`config.mk`:
```
export PLATFORM = asap7
export DESIGN_NAME = pulse_meter_display
export DESIGN_NICKNAME = d
export VERILOG_FILES = /design/src/rtl/pulse_meter_display.sv
export SDC_FILE = /design/constraint.sdc
export NUM_CORES = 1
export LEC_CHECK = 0
export BUFFER_PORTS_ARGS = -buffer_cell BUFx4_ASAP7_75t_R
export CAP_MARGIN = 20
export CORE_ASPECT_RATIO = 1.5
export CORE_UTILIZATION = 23
export CORNER = WC
export DETAILED_ROUTE_END_ITERATION = 6
export GPL_ROUTABILITY_DRIVEN = 1
export GPL_TIMING_DRIVEN = 0
export PLACE_DENSITY = 0.41
export SYNTH_ARGS = -nofsm -noshare
export SYNTH_HDL_FRONTEND = slang
export SYNTH_SLANG_ARGS = --single-unit
```
`constraint.sdc`:
```
# times in ps, capacitances in fF
create_clock -name sysclk -period 625 [get_ports sysclk]
set_clock_uncertainty 10 [all_clocks]
set_input_delay 62.5 -clock sysclk [delete_from_list [all_inputs] [get_ports sysclk]]
set_output_delay 62.5 -clock sysclk [all_outputs]
set_load 10 [all_outputs]
```
`src/rtl/pulse_meter_display.sv`:
```
// Pulse-width meter: counts high-pulse width in sysclk cycles, converts to BCD by
// iterative double-dabble, and scans it onto a 4-digit seven-segment display.
// Optional build macro: PMD_LEADING_ZERO_BLANK_EN (blank leading-zero digits).
`timescale 1ns/1ps
module pulse_meter_display #(
  parameter int CNT_W    = 14,
  parameter int SCAN_DIV = 50000,
  parameter int SAT_MAX  = 9999
) (
  input  logic       sysclk,
  input  logic       rst_n,
  input  logic       pulse_in,
  output logic [6:0] seg,
  output logic [3:0] an,
  output logic       meas_done,
  output logic       busy,
  output logic       overrun
);

  localparam int SCAN_W = (SCAN_DIV > 1) ? $clog2(SCAN_DIV) : 1;
  localparam int STEP_W = $clog2(CNT_W + 1);
  localparam logic [CNT_W-1:0]  SAT_VAL   = CNT_W'(SAT_MAX);
  localparam logic [STEP_W-1:0] LAST_STEP = STEP_W'(CNT_W);
  localparam logic [SCAN_W-1:0] SCAN_LAST = SCAN_W'(SCAN_DIV - 1);

  typedef enum logic [1:0] {ST_IDLE, ST_MEASURE, ST_CONVERT} state_t;

  state_t              r_state;
  logic                r_pulse_d;
  logic [CNT_W-1:0]    r_cnt;
  logic [CNT_W-1:0]    r_bin;
  logic [15:0]         r_bcd;
  logic [15:0]         r_disp;
  logic [STEP_W-1:0]   r_step;
  logic                r_meas_done;
  logic                r_busy;
  logic                r_overrun;
  logic [SCAN_W-1:0]   r_scan_cnt;
  logic [1:0]          r_idx;

  logic                w_rise;
  logic                w_fall;
  logic [15:0]         w_bcd_adj;
  logic [3:0]          w_nib;
  logic                w_blank;

  // Double-dabble correction: add 3 to every nibble that is 5 or more.
  function automatic logic [15:0] dd_adjust(input logic [15:0] b);
    logic [15:0] r;
    r = b;
    for (int i = 0; i < 4; i++) begin
      if (b[i*4 +: 4] >= 4'd5) r[i*4 +: 4] = b[i*4 +: 4] + 4'd3;
    end
    return r;
  endfunction

  function automatic logic [6:0] seg_decode(input logic [3:0] n);
    case (n)
      4'd0:    return 7'b1000000;
      4'd1:    return 7'b1111001;
      4'd2:    return 7'b0100100;
      4'd3:    return 7'b0110000;
      4'd4:    return 7'b0011001;
      4'd5:    return 7'b0010010;
      4'd6:    return 7'b0000010;
      4'd7:    return 7'b1111000;
      4'd8:    return 7'b0000000;
      4'd9:    return 7'b0010000;
      default: return 7'b1111111;
    endcase
  endfunction

  assign w_rise    = pulse_in & ~r_pulse_d;
  assign w_fall    = ~pulse_in & r_pulse_d;
  assign w_bcd_adj = dd_adjust(r_bcd);

  always_ff @(posedge sysclk) begin
    if (!rst_n) begin
      r_state     <= ST_IDLE;
      r_pulse_d   <= 1'b0;
      r_cnt       <= '0;
      r_bin       <= '0;
      r_bcd       <= '0;
      r_disp      <= '0;
      r_step      <= '0;
      r_meas_done <= 1'b0;
      r_busy      <= 1'b0;
      r_overrun   <= 1'b0;
    end else begin
      r_pulse_d   <= pulse_in;
      r_meas_done <= 1'b0;
      case (r_state)
        ST_IDLE: begin
          if (w_rise) begin
            r_cnt   <= CNT_W'(1);
            r_state <= ST_MEASURE;
            r_busy  <= 1'b1;
          end
        end
        ST_MEASURE: begin
          if (w_fall) begin
            r_bin   <= r_cnt;
            r_bcd   <= '0;
            r_step  <= '0;
            r_state <= ST_CONVERT;
          end else if (pulse_in && (r_cnt != SAT_VAL)) begin
            r_cnt <= r_cnt + CNT_W'(1);
          end
        end
        ST_CONVERT: begin
          // A pulse starting while converting is dropped, but remembered.
          if (w_rise) r_overrun <= 1'b1;
          if (r_step == LAST_STEP) begin
            r_disp      <= r_bcd;
            r_meas_done <= 1'b1;
            r_busy      <= 1'b0;
            r_state     <= ST_IDLE;
          end else begin
            r_bcd  <= {w_bcd_adj[14:0], r_bin[CNT_W-1]};
            r_bin  <= r_bin << 1;
            r_step <= r_step + STEP_W'(1);
          end
        end
        default: begin
          r_state <= ST_IDLE;
          r_busy  <= 1'b0;
        end
      endcase
    end
  end

  // Digit scan runs in every state; only r_disp changes what is shown.
  always_ff @(posedge sysclk) begin
    if (!rst_n) begin
      r_scan_cnt <= '0;
      r_idx      <= 2'd0;
    end else if (r_scan_cnt == SCAN_LAST) begin
      r_scan_cnt <= '0;
      r_idx      <= r_idx + 2'd1;
    end else begin
      r_scan_cnt <= r_scan_cnt + SCAN_W'(1);
    end
  end

  always_comb begin
    w_nib = r_disp[r_idx*4 +: 4];
`ifdef PMD_LEADING_ZERO_BLANK_EN
    case (r_idx)
      2'd1:    w_blank = (r_disp[15:4]  == 12'd0);
      2'd2:    w_blank = (r_disp[15:8]  == 8'd0);
      2'd3:    w_blank = (r_disp[15:12] == 4'd0);
      default: w_blank = 1'b0;
    endcase
`else
    w_blank = 1'b0;
`endif
  end

  assign an        = ~(4'b0001 << r_idx);
  assign seg       = w_blank ? 7'h7F : seg_decode(w_nib);
  assign meas_done = r_meas_done;
  assign busy      = r_busy;
  assign overrun   = r_overrun;

endmodule
```
==> impl_metrics.tcl, run 1 <==
set metrics [dict create \
    m4_length_microns 60 \
    reg2reg_to "r_scan_cnt[15]$_SDFF_PP0_" \
    synthesis.nets 555 \
    maxCapViolCount 0 \
    crit_slowest_cell "DFFHQNx1" \
    synth_compound_area_share_pct 25.0 \
    setup_viol 0 \
    min_to "r_pulse_d$_SDFF_PN0_" \
    gp_congestion 0.546 \
    cts_max_level 3 \
    area_growth_pct 13.1 \
    slowest_delay_ps 93 \
    grt-ovfl-total 0 \
    syn_avg_cell_area_sq_um 0.124 \
    fmax_ghz 1.67 \
    dpl-instance-area_sq_um 74.7 \
    final_common_cell "DFFHQNx1" \
    cts_buffers 9 \
    setup_tns_ps 0 \
    num_rows 78 \
    cp_common_cell "AO21x1" \
    die_x_microns 16.1 \
    drt_wl_total_mm 1.49 \
    cts.path.max_buffers 2 \
    grt_max_degree 15 \
    power.density_nw_per_um2 3090 \
    drt_iter0_markers 87 \
    yosys_warnings 1 \
    start_kind "flop" \
    vias 4810 \
    hold_viol 0 \
    path_buf_inv 4 \
    worstPathMaxFanout 8 \
    clk_latency_ps 99 \
    slew_viol_final 0 \
    via_per_inst 6.47 \
    fillers 1347 \
    status "complete, no violations" \
    crit_path_start "r_idx[1]$_SDFFE_PN0P_" \
    core_area_sq_um 296 \
    r2r_start "r_scan_cnt[0]$_SDFF_PP0_" \
    min_path_cells 3 \
    ys_types 34 \
    grt_pass1_vias 4615 \
    highest_layer "M5" \
    synthesis.area_sq_um 68.6 \
    synth-simple-area-share_pct 25.6 \
    max_slew.worst_pin.slew_ps 150 \
    yosys.area.top_type_share_pct 37.4 \
    synthTopCellsByArea "DFFHQNx1, NAND2x1, OA211x2" \
    die_area_sq_um 373 \
    layout_common_cells "DFFHQNx1, BUFx2, INVx1, NAND2x1, AO21x1" \
    synth_xor_area_share_pct 2.10 \
    drc_errors 0 \
    clock-root-buffer "BUFx4" \
    cts.clk_slew.worst_paths_ps 43 \
    portBuffers 15 \
    layout.nets 586 \
    worstRegToRegCells 6 \
    finalCritPeriodShare_pct 96.0 \
    cp_top_family "buffers and inverters" \
    cts_tree "done" \
    worstPathCellList "BUFx6f -> BUFx3 -> OA211x2 -> AO21x1 -> BUFx2 -> AO21x1 -> AO221x1 -> BUFx4" \
    yosysSeqAreaShare_pct 37.4 \
    rsz0062_at_grt "no" \
    worstSetupPathType "reg2out" \
    synth-seq-cells 88 \
    cts.sinks 88 \
    endpoint_kind "output pin" \
    cp.required_ps 553 \
    slew_headroom_pct 53.2 \
    synth_top_area_cell "DFFHQNx1" \
    ant_nets 0 \
    dr.pass1.iters 4 \
    wl_m2_microns 592 \
    wl_m3_microns 806 \
    stdcell_area_sq_um 77.6 \
    r2r_setup_slack_ps 124 \
    dpl.hpwl_mm 1.12 \
    crit_arrival_ps 528 \
    wl_per_cell_microns 2.00 \
    worst_ir_drop_vdd_mv 1.02 \
    layout-drive-gt1-share_pct 37.4 \
    grt_pass1_wl_mm 2.35 \
    synth_fa_ha_area_share_pct 0.191 \
    p_leak_nw 1090 \
    synth_comb_area_leader "simple AND/OR/NAND/NOR gates" \
    pin_count 17 \
    min_from "pulse_in" \
    grt_usage_pct 4.97 \
    holdCritPathClass "in2reg" \
    synthCells 552 \
    antenna-diode-count 0 \
    fin_crit_ps 600 \
    fp.dieH_microns 23.2 \
    initial_utilization_pct 23.2 \
]
## state kept, by name, summed over array words and instances, names as in the netlist
register,flops
r_cnt,14
r_scan_cnt,16
r_idx,2
r_state,2
r_bin,14
meas_done,1
r_pulse_d,1
r_disp,16
r_bcd,16
busy,1
overrun,1
r_step,4
## layer usage
| metal | vias to the layer above | track usage (%) |
|---|---|---|
| M7 | - | 0 |
| M6 | 0 | 0 |
| M5 | 0 | 1.49 |
| M4 | 17 | 1.14 |
| M3 | 164 | 11.1 |
| M2 | 2659 | 10.2 |
| M1 | 1970 | - |
## logic make-up (layout without fill, tap and decap cells)
family	after synthesis	count (layout)
compound gates	155	155
xor+xnor	9	9
fa+ha+maj	1	1
simple gates	191	191
flops	88	88
buf+inv	108	144
## area by class of cell
| class | instances | area [sq um] | area share (%) |
|---|---|---|---|
| clock inverters | 2 | 0.394 | 0.507 |
| clock buffers | 14 | 1.82 | 2.35 |
| inverters | 50 | 2.20 | 2.84 |
| plain buffers | 57 | 4.48 | 5.77 |
| repair buffers | 21 | 2.11 | 2.72 |
| well taps | 156 | 4.55 | 5.86 |
| flip-flops and latches | 88 | 25.7 | 33.1 |
| multi-input cells | 356 | 36.4 | 46.9 |
## how the worst max path moves through the flow
stage / to / depth (start not counted)
global route: seg[6] / 8
global placement: seg[3] / 8
floorplan: seg[0] / 7
finish: seg[5] / 8
detailed placement: seg[0] / 8
CTS: seg[4] / 9
## cell usage after synthesis, drive strengths merged
master and number:
OR4 16, AND5 8, AOI21 4, BUF 58, AND3 24, MAJ 1
DFFHQN 88, OR2 8, INV 50, AO32 9, OA211 33, OR5 2
AOI221 1, AO21 41, NOR2 28, OR3 11, OAI22 13, AND2 32
AO221 4, XOR2 3, NAND2 49, OAI21 10, XNOR2 6, OA21 36
AOI211 4, AND4 13
## what timing repair did
action	in CTS	in global routing
gates resized for setup	2	8
setup endpoints to repair	7	7
setup buffers	3	2
hold endpoints to repair	1	0
hold buffers	1	0
## where the power goes
part	switching [mW]	total, mW	internal [mW]	leakage (nW)
combinational	0.00950	0.0161	0.00577	831
sequential	0.00123	0.133	0.132	223
clock	0.0464	0.0907	0.0442	35.7
total	0.0571	0.240	0.182	1090
## worst reg2reg max path: stages, from the launching register on
cell      delay (ps)
DFFHQNx1         112
OR4x1             70
BUFx6f            36
OR4x2             86
OR5x1             86
XOR2x2            57
AND2x4            27
## stage by stage
stage	util, %	hold WS (ps)	setup WS, ps	instances	total power [mW]
final	26.2	27.5	24.8	744	0.240
after detailed placement	25.3	87.5	78.5	723	0.155
after CTS	26.1	21.3	0.111	743	0.242
after global routing	26.2	19.2	1.25	744	0.247
after floorplan	-	63.5	102	552	0.151
after global placement	25.3	86.4	83.1	723	0.155
Note: power is estimated with default switching activity, not from simulation.
==> inputs of run 2 (changes only) <==
- ABC_AREA: unset -> 1
==> impl_metrics.tcl, run 2 <==
set metrics [dict create \
    status "complete, no violations" \
    fmax_ghz 1.72 \
    worstPathMaxFanout 9 \
    clk_latency_ps 80 \
    multi_input_area_sq_um 42.2 \
    start_kind "flop" \
    drt_iter0_markers 54 \
    synth_top_area_cell "DFFHQNx1" \
    top_regs "r_bcd: 16 flops, r_disp: 16 flops, r_scan_cnt: 16 flops" \
    cts.sinks 88 \
    die_area_sq_um 403 \
    initial_utilization_pct 23.3 \
    syn_avg_cell_area_sq_um 0.119 \
    setup_viol 0 \
    fp.dieH_microns 24.1 \
    cp_common_cell "OAI21x1" \
    cts.clk_slew.worst_paths_ps 28 \
    endpoint_kind "output pin" \
    gp_congestion 0.533 \
    cts.path.max_buffers 2 \
    slew_viol_final 0 \
    clock-root-buffer "BUFx8" \
    async_flop_share_pct 0 \
    cp_top_family "buffers and inverters" \
    drc_errors 0 \
    area_growth_pct 12.3 \
    netlist_top_cells_count "INVx1, DFFHQNx1, NAND2x1" \
    synthTopCellsByArea "DFFHQNx1, AOI21x1, NAND2x1" \
    crit_slowest_cell "DFFHQNx1" \
    vias 4784 \
    holdCritPathClass "in2reg" \
    final_common_cell "INVx1" \
    top_usage_layer "M3" \
    synth-main-ff-cell "DFFHQNx1" \
    grt_use_m4_pct 0.968 \
    cts_tree "done" \
    grt-ovfl-total 0 \
    cts_max_level 3 \
    slew_headroom_pct 51.0 \
    synth-seq-cells 88 \
    yosysMostFrequentCell "INVx1" \
    hold_viol 0 \
    rsz0062_at_grt "no" \
    setup_tns_ps 0 \
    cts_resized 0 \
    use_m2_pct 9.35 \
    worst_ir_drop_vdd_mv 1.23 \
    ant_nets 0 \
    synthesis.area_sq_um 74.9 \
    dpl.hpwl_mm 1.10 \
    via_per_inst 5.83 \
    cts_setup_buffers 0 \
    yosysSeqAreaShare_pct 34.3 \
    antenna-diode-count 0 \
    grt_pass1_wl_mm 2.34 \
    maxCapViolCount 0 \
    p_leak_nw 1050 \
    layout-drive-gt1-share_pct 20.5 \
    drt_wl_total_mm 1.42 \
    layout_common_cells "INVx1, DFFHQNx1, NAND2x1" \
    finalCritPeriodShare_pct 93.2 \
    max_slew.worst_pin.slew_ps 157 \
    wl_per_cell_microns 1.73 \
    fillers 1474 \
    pin_count 17 \
    crit_arrival_ps 510 \
    slowest_delay_ps 81 \
    core_area_sq_um 321 \
    ys_types 26 \
    die_x_microns 16.7 \
    register_area_sq_um 25.7 \
    synthesis.nets 630 \
    grt_pass1_vias 4803 \
    worstSetupPathType "reg2out" \
    path_buf_inv 4 \
    portBuffers 15 \
    total_power_uw 285 \
    fin_crit_ps 583 \
    layout.nets 656 \
    power.density_nw_per_um2 3390 \
    yosys.area.top_type_share_pct 34.3 \
    cts_buffers 9 \
    dr.pass1.iters 2 \
    grt_max_degree 15 \
    cp.required_ps 553 \
    yosys_warnings 1 \
    synthCells 627 \
    hold_buffers 0 \
    worstPathCellList "BUFx6f -> INVx3 -> NAND2x1 -> AO21x1 -> AND2x2 -> INVx1 -> OAI21x1 -> OAI21x1 -> BUFx4" \
    grt_usage_pct 4.49 \
    num_rows 81 \
    grtUsagem3_pct 10.0 \
]
## run 2: routing by layer
layer  up-vias  share of wire (%)  routed length [microns]
M1        2049                  -                        -
M2        2649                 41                      577
M3          66                 55                      774
M4          18                2.8                       39
M5           2                1.7                       24
M6           0                  0                        0
M7           -                  0                        0
## run 2: final timing paths
path / from / end / slack (ps) / depth (start not counted)
hold / removal: pulse_in / r_pulse_d$_SDFF_PN0_ / 23 / 2
setup / recovery: r_idx[0]$_SDFFE_PN0P_ / seg[2] / 42 / 9
setup reg to reg: r_state[0]$_SDFFE_PN0P_ / r_bin[1]$_SDFFE_PN0P_ / 154 / 9
hold reg to reg: r_scan_cnt[1]$_SDFF_PP0_ / r_scan_cnt[1]$_SDFF_PP0_ / 84 / 2
## run 2: kinds of logic (layout without fill, tap and decap cells)
logic type	count (synthesis)	in the layout	synth area share, %
xor+xnor	7	7	1.50
flops	88	88	34.3
simple gates	221	221	27.8
compound gates	179	179	27.0
buf+inv	132	163	9.44
## run 2: where the power goes
part / switching, mW / leakage, nW / internal, mW
sequential: 0.00198 / 224 / 0.134
clock: 0.0482 / 58.7 / 0.0731
combinational: 0.0179 / 768 / 0.00899
## run 2: through the flow
step | hold slack (ps) | instance area (sq um) | setup slack [ps] | util, % | std cells
after floorplan | 63.5 | 74.9 | 78.6 | - | 627
after global placement | 82.5 | 81.1 | 133 | 25.3 | 804
after detailed placement | 83.4 | 81.1 | 126 | 25.3 | 804
after CTS | 18.2 | 84.1 | 33.6 | 26.2 | 820
after global routing | 16.5 | 84.1 | 13.0 | 26.2 | 820
final | 23.3 | 84.1 | 42.3 | 26.2 | 820
## run 2: worst reg2reg max path, stage by stage, from the launching register on
cell and delay (ps):
DFFHQNx1 101, INVx1 36, NOR2x2 36, INVx2 33
NOR2x1 27, BUFx3 51, NOR2x2 58, BUFx6f 55
NAND2x1 22, AOI21x1 18
## run 2: area by class of cell
type | instances | share of cell area, %
inverter | 107 | 5.75
multi-input combinational | 407 | 50.1
clock buffer | 14 | 3.38
timing repair buffer | 15 | 1.82
sequential | 88 | 30.5
buffer | 25 | 2.65
clock inverter | 2 | 0.173
tap | 162 | 5.62
==> inputs of run 3 (changes only) <==
- CELL_PAD_IN_SITES_DETAIL_PLACEMENT: unset -> 1
- CELL_PAD_IN_SITES_GLOBAL_PLACEMENT: unset -> 2
- PLACE_DENSITY: 0.41 -> 0.54
- SLEW_MARGIN: unset -> 20
==> impl_metrics.tcl, run 3 (synthesis results as in run 2) <==
set metrics [dict create \
    num_rows 81 \
    crit_slowest_cell "DFFHQNx1" \
    initial_utilization_pct 23.3 \
    dpl.hpwl_mm 1.24 \
    swShare_pct 25.9 \
    cp_common_cell "OAI21x1" \
    die_area_sq_um 403 \
    setup_viol 0 \
    grt_usage_pct 4.97 \
    setup_tns_ps 0 \
    drc_errors 0 \
    grt_pass1_vias 5059 \
    fmax_ghz 1.70 \
    wl_per_cell_microns 1.89 \
    fin_crit_ps 589 \
    ant_nets 0 \
    finalCritPeriodShare_pct 94.2 \
    cts.clk_slew.worst_paths_ps 28 \
    cts.sinks 88 \
    portBuffers 15 \
    crit_arrival_ps 516 \
    final_cells 819 \
    placed_cells 804 \
    power.density_nw_per_um2 3120 \
    top_regs "r_bcd: 16 flops, r_disp: 16 flops, r_scan_cnt: 16 flops" \
    start_kind "flop" \
    intPower_uw 192 \
    antenna-diode-count 0 \
    worstPathMaxFanout 9 \
    holdCritPathClass "in2reg" \
    die_x_microns 16.7 \
    cp.required_ps 553 \
    layout-drive-gt1-share_pct 20.4 \
    via_per_inst 5.89 \
    grt_pass1_wl_mm 2.54 \
    maxCapViolCount 0 \
    clk_latency_ps 81 \
    worstPathCellList "BUFx6f -> INVx3 -> NAND2x1 -> AO21x1 -> AND2x2 -> INVx1 -> OAI21x1 -> OAI21x1 -> BUFx4" \
    hold_viol 0 \
    fp.dieH_microns 24.1 \
    cts_setup_buffers 0 \
    slew_viol_final 0 \
    p_leak_nw 1030 \
    endpoint_kind "output pin" \
    status "complete, no violations" \
    vias 4826 \
    area_growth_pct 11.3 \
    cts_resized 0 \
    worst_ir_drop_vdd_mv 0.919 \
    cts_max_level 3 \
    drt_iter0_markers 42 \
    rsz0062_at_grt "no" \
    cts_tree "done" \
    grt_max_degree 14 \
    cts.path.max_buffers 2 \
    worstRegToRegCells 9 \
    cts_buffers 9 \
    clock-root-buffer "BUFx8" \
    pwr-share-comb_pct 10.7 \
    pin_count 17 \
    clockPowerShare_pct 36.9 \
    dr.pass1.iters 4 \
    grt-ovfl-total 0 \
    final_common_cell "INVx1" \
    hold_buffers 0 \
    min_path_cells 2 \
    slew_headroom_pct 53.2 \
    layout.nets 656 \
    p_sw_uw 67.2 \
    drt_wl_total_mm 1.55 \
    gp_congestion 0.516 \
    core_area_sq_um 321 \
    layout_common_cells "INVx1, DFFHQNx1, NAND2x1" \
    max_slew.worst_pin.slew_ps 150 \
    worstSetupPathType "reg2out" \
    slowest_delay_ps 80 \
    seqPwrFrac_pct 52.5 \
]
## run 3: changes by cell type in the layout (fill, tap and decap cells not counted)
cell / change
BUFx2: +2
BUFx24: -2
BUFx4f: -1
INVx3: -1
INVx5: +1
## run 3: layout make-up
cell class                      count  area, sq um
Sequential cell                    88         25.7
Clock inverter                      2        0.175
Clock buffer                       13         2.00
Buffer                             25         2.23
Timing Repair Buffer               15         1.53
Inverter                          107         4.84
Multi-Input combinational cell    407         42.2
Tap cell                          162         4.72
Fill cell                        1685          238
## run 3: metal layers
| metal | vias up | track usage (%) | wire length, microns |
|---|---|---|---|
| M1 | 2048 | - | - |
| M2 | 2677 | 9.78 | 597 |
| M3 | 83 | 11.4 | 875 |
| M4 | 18 | 1.15 | 46 |
| M5 | 0 | 1.63 | 30 |
| M6 | 0 | 0 | 0 |
| M7 | - | 0 | 0 |
## run 3: path summary, 6_finish.rpt
| kind | startpoint | end | slack, ps |
|---|---|---|---|
| setup / recovery | r_idx[0]$_SDFFE_PN0P_ | seg[5] | 36 |
| hold / removal | pulse_in | r_pulse_d$_SDFF_PN0_ | 20 |
| setup reg to reg | r_state[0]$_SDFFE_PN0P_ | r_bin[1]$_SDFFE_PN0P_ | 151 |
| hold reg to reg | r_scan_cnt[1]$_SDFF_PP0_ | r_scan_cnt[1]$_SDFF_PP0_ | 84 |
## run 3: stage by stage
step	utilization [%]	hold slack, ps	setup slack [ps]	total power, mW	instance area (sq um)
6_report	25.9	20.2	36.2	0.260	83.3
5_1_grt	25.9	14.6	8.49	0.269	83.3
4_1_cts	25.9	15.9	25.7	0.263	83.3
3_5_place_dp	25.3	84.2	119	0.169	81.1
3_3_place_gp	25.3	82.4	130	0.169	81.1
2_1_floorplan	-	63.5	78.6	0.165	74.9
## run 3: worst max-delay path, delay by kind of cell, from the launching register on
kind	cells	cell delay (ps)
buffers and inverters	4	156
AO/OA/AOI/OAI	3	124
flip-flops	1	80
AND/OR/NAND/NOR	2	71
## run 3: power by group through the flow
stage               sequential, mW  combinational [mW]  clock (mW)
floorplan                    0.141              0.0240           0
global placement             0.141              0.0282           0
detailed placement           0.141              0.0283           0
CTS                          0.136              0.0284      0.0985
global route                 0.136              0.0297       0.103
finish                       0.136              0.0277      0.0958
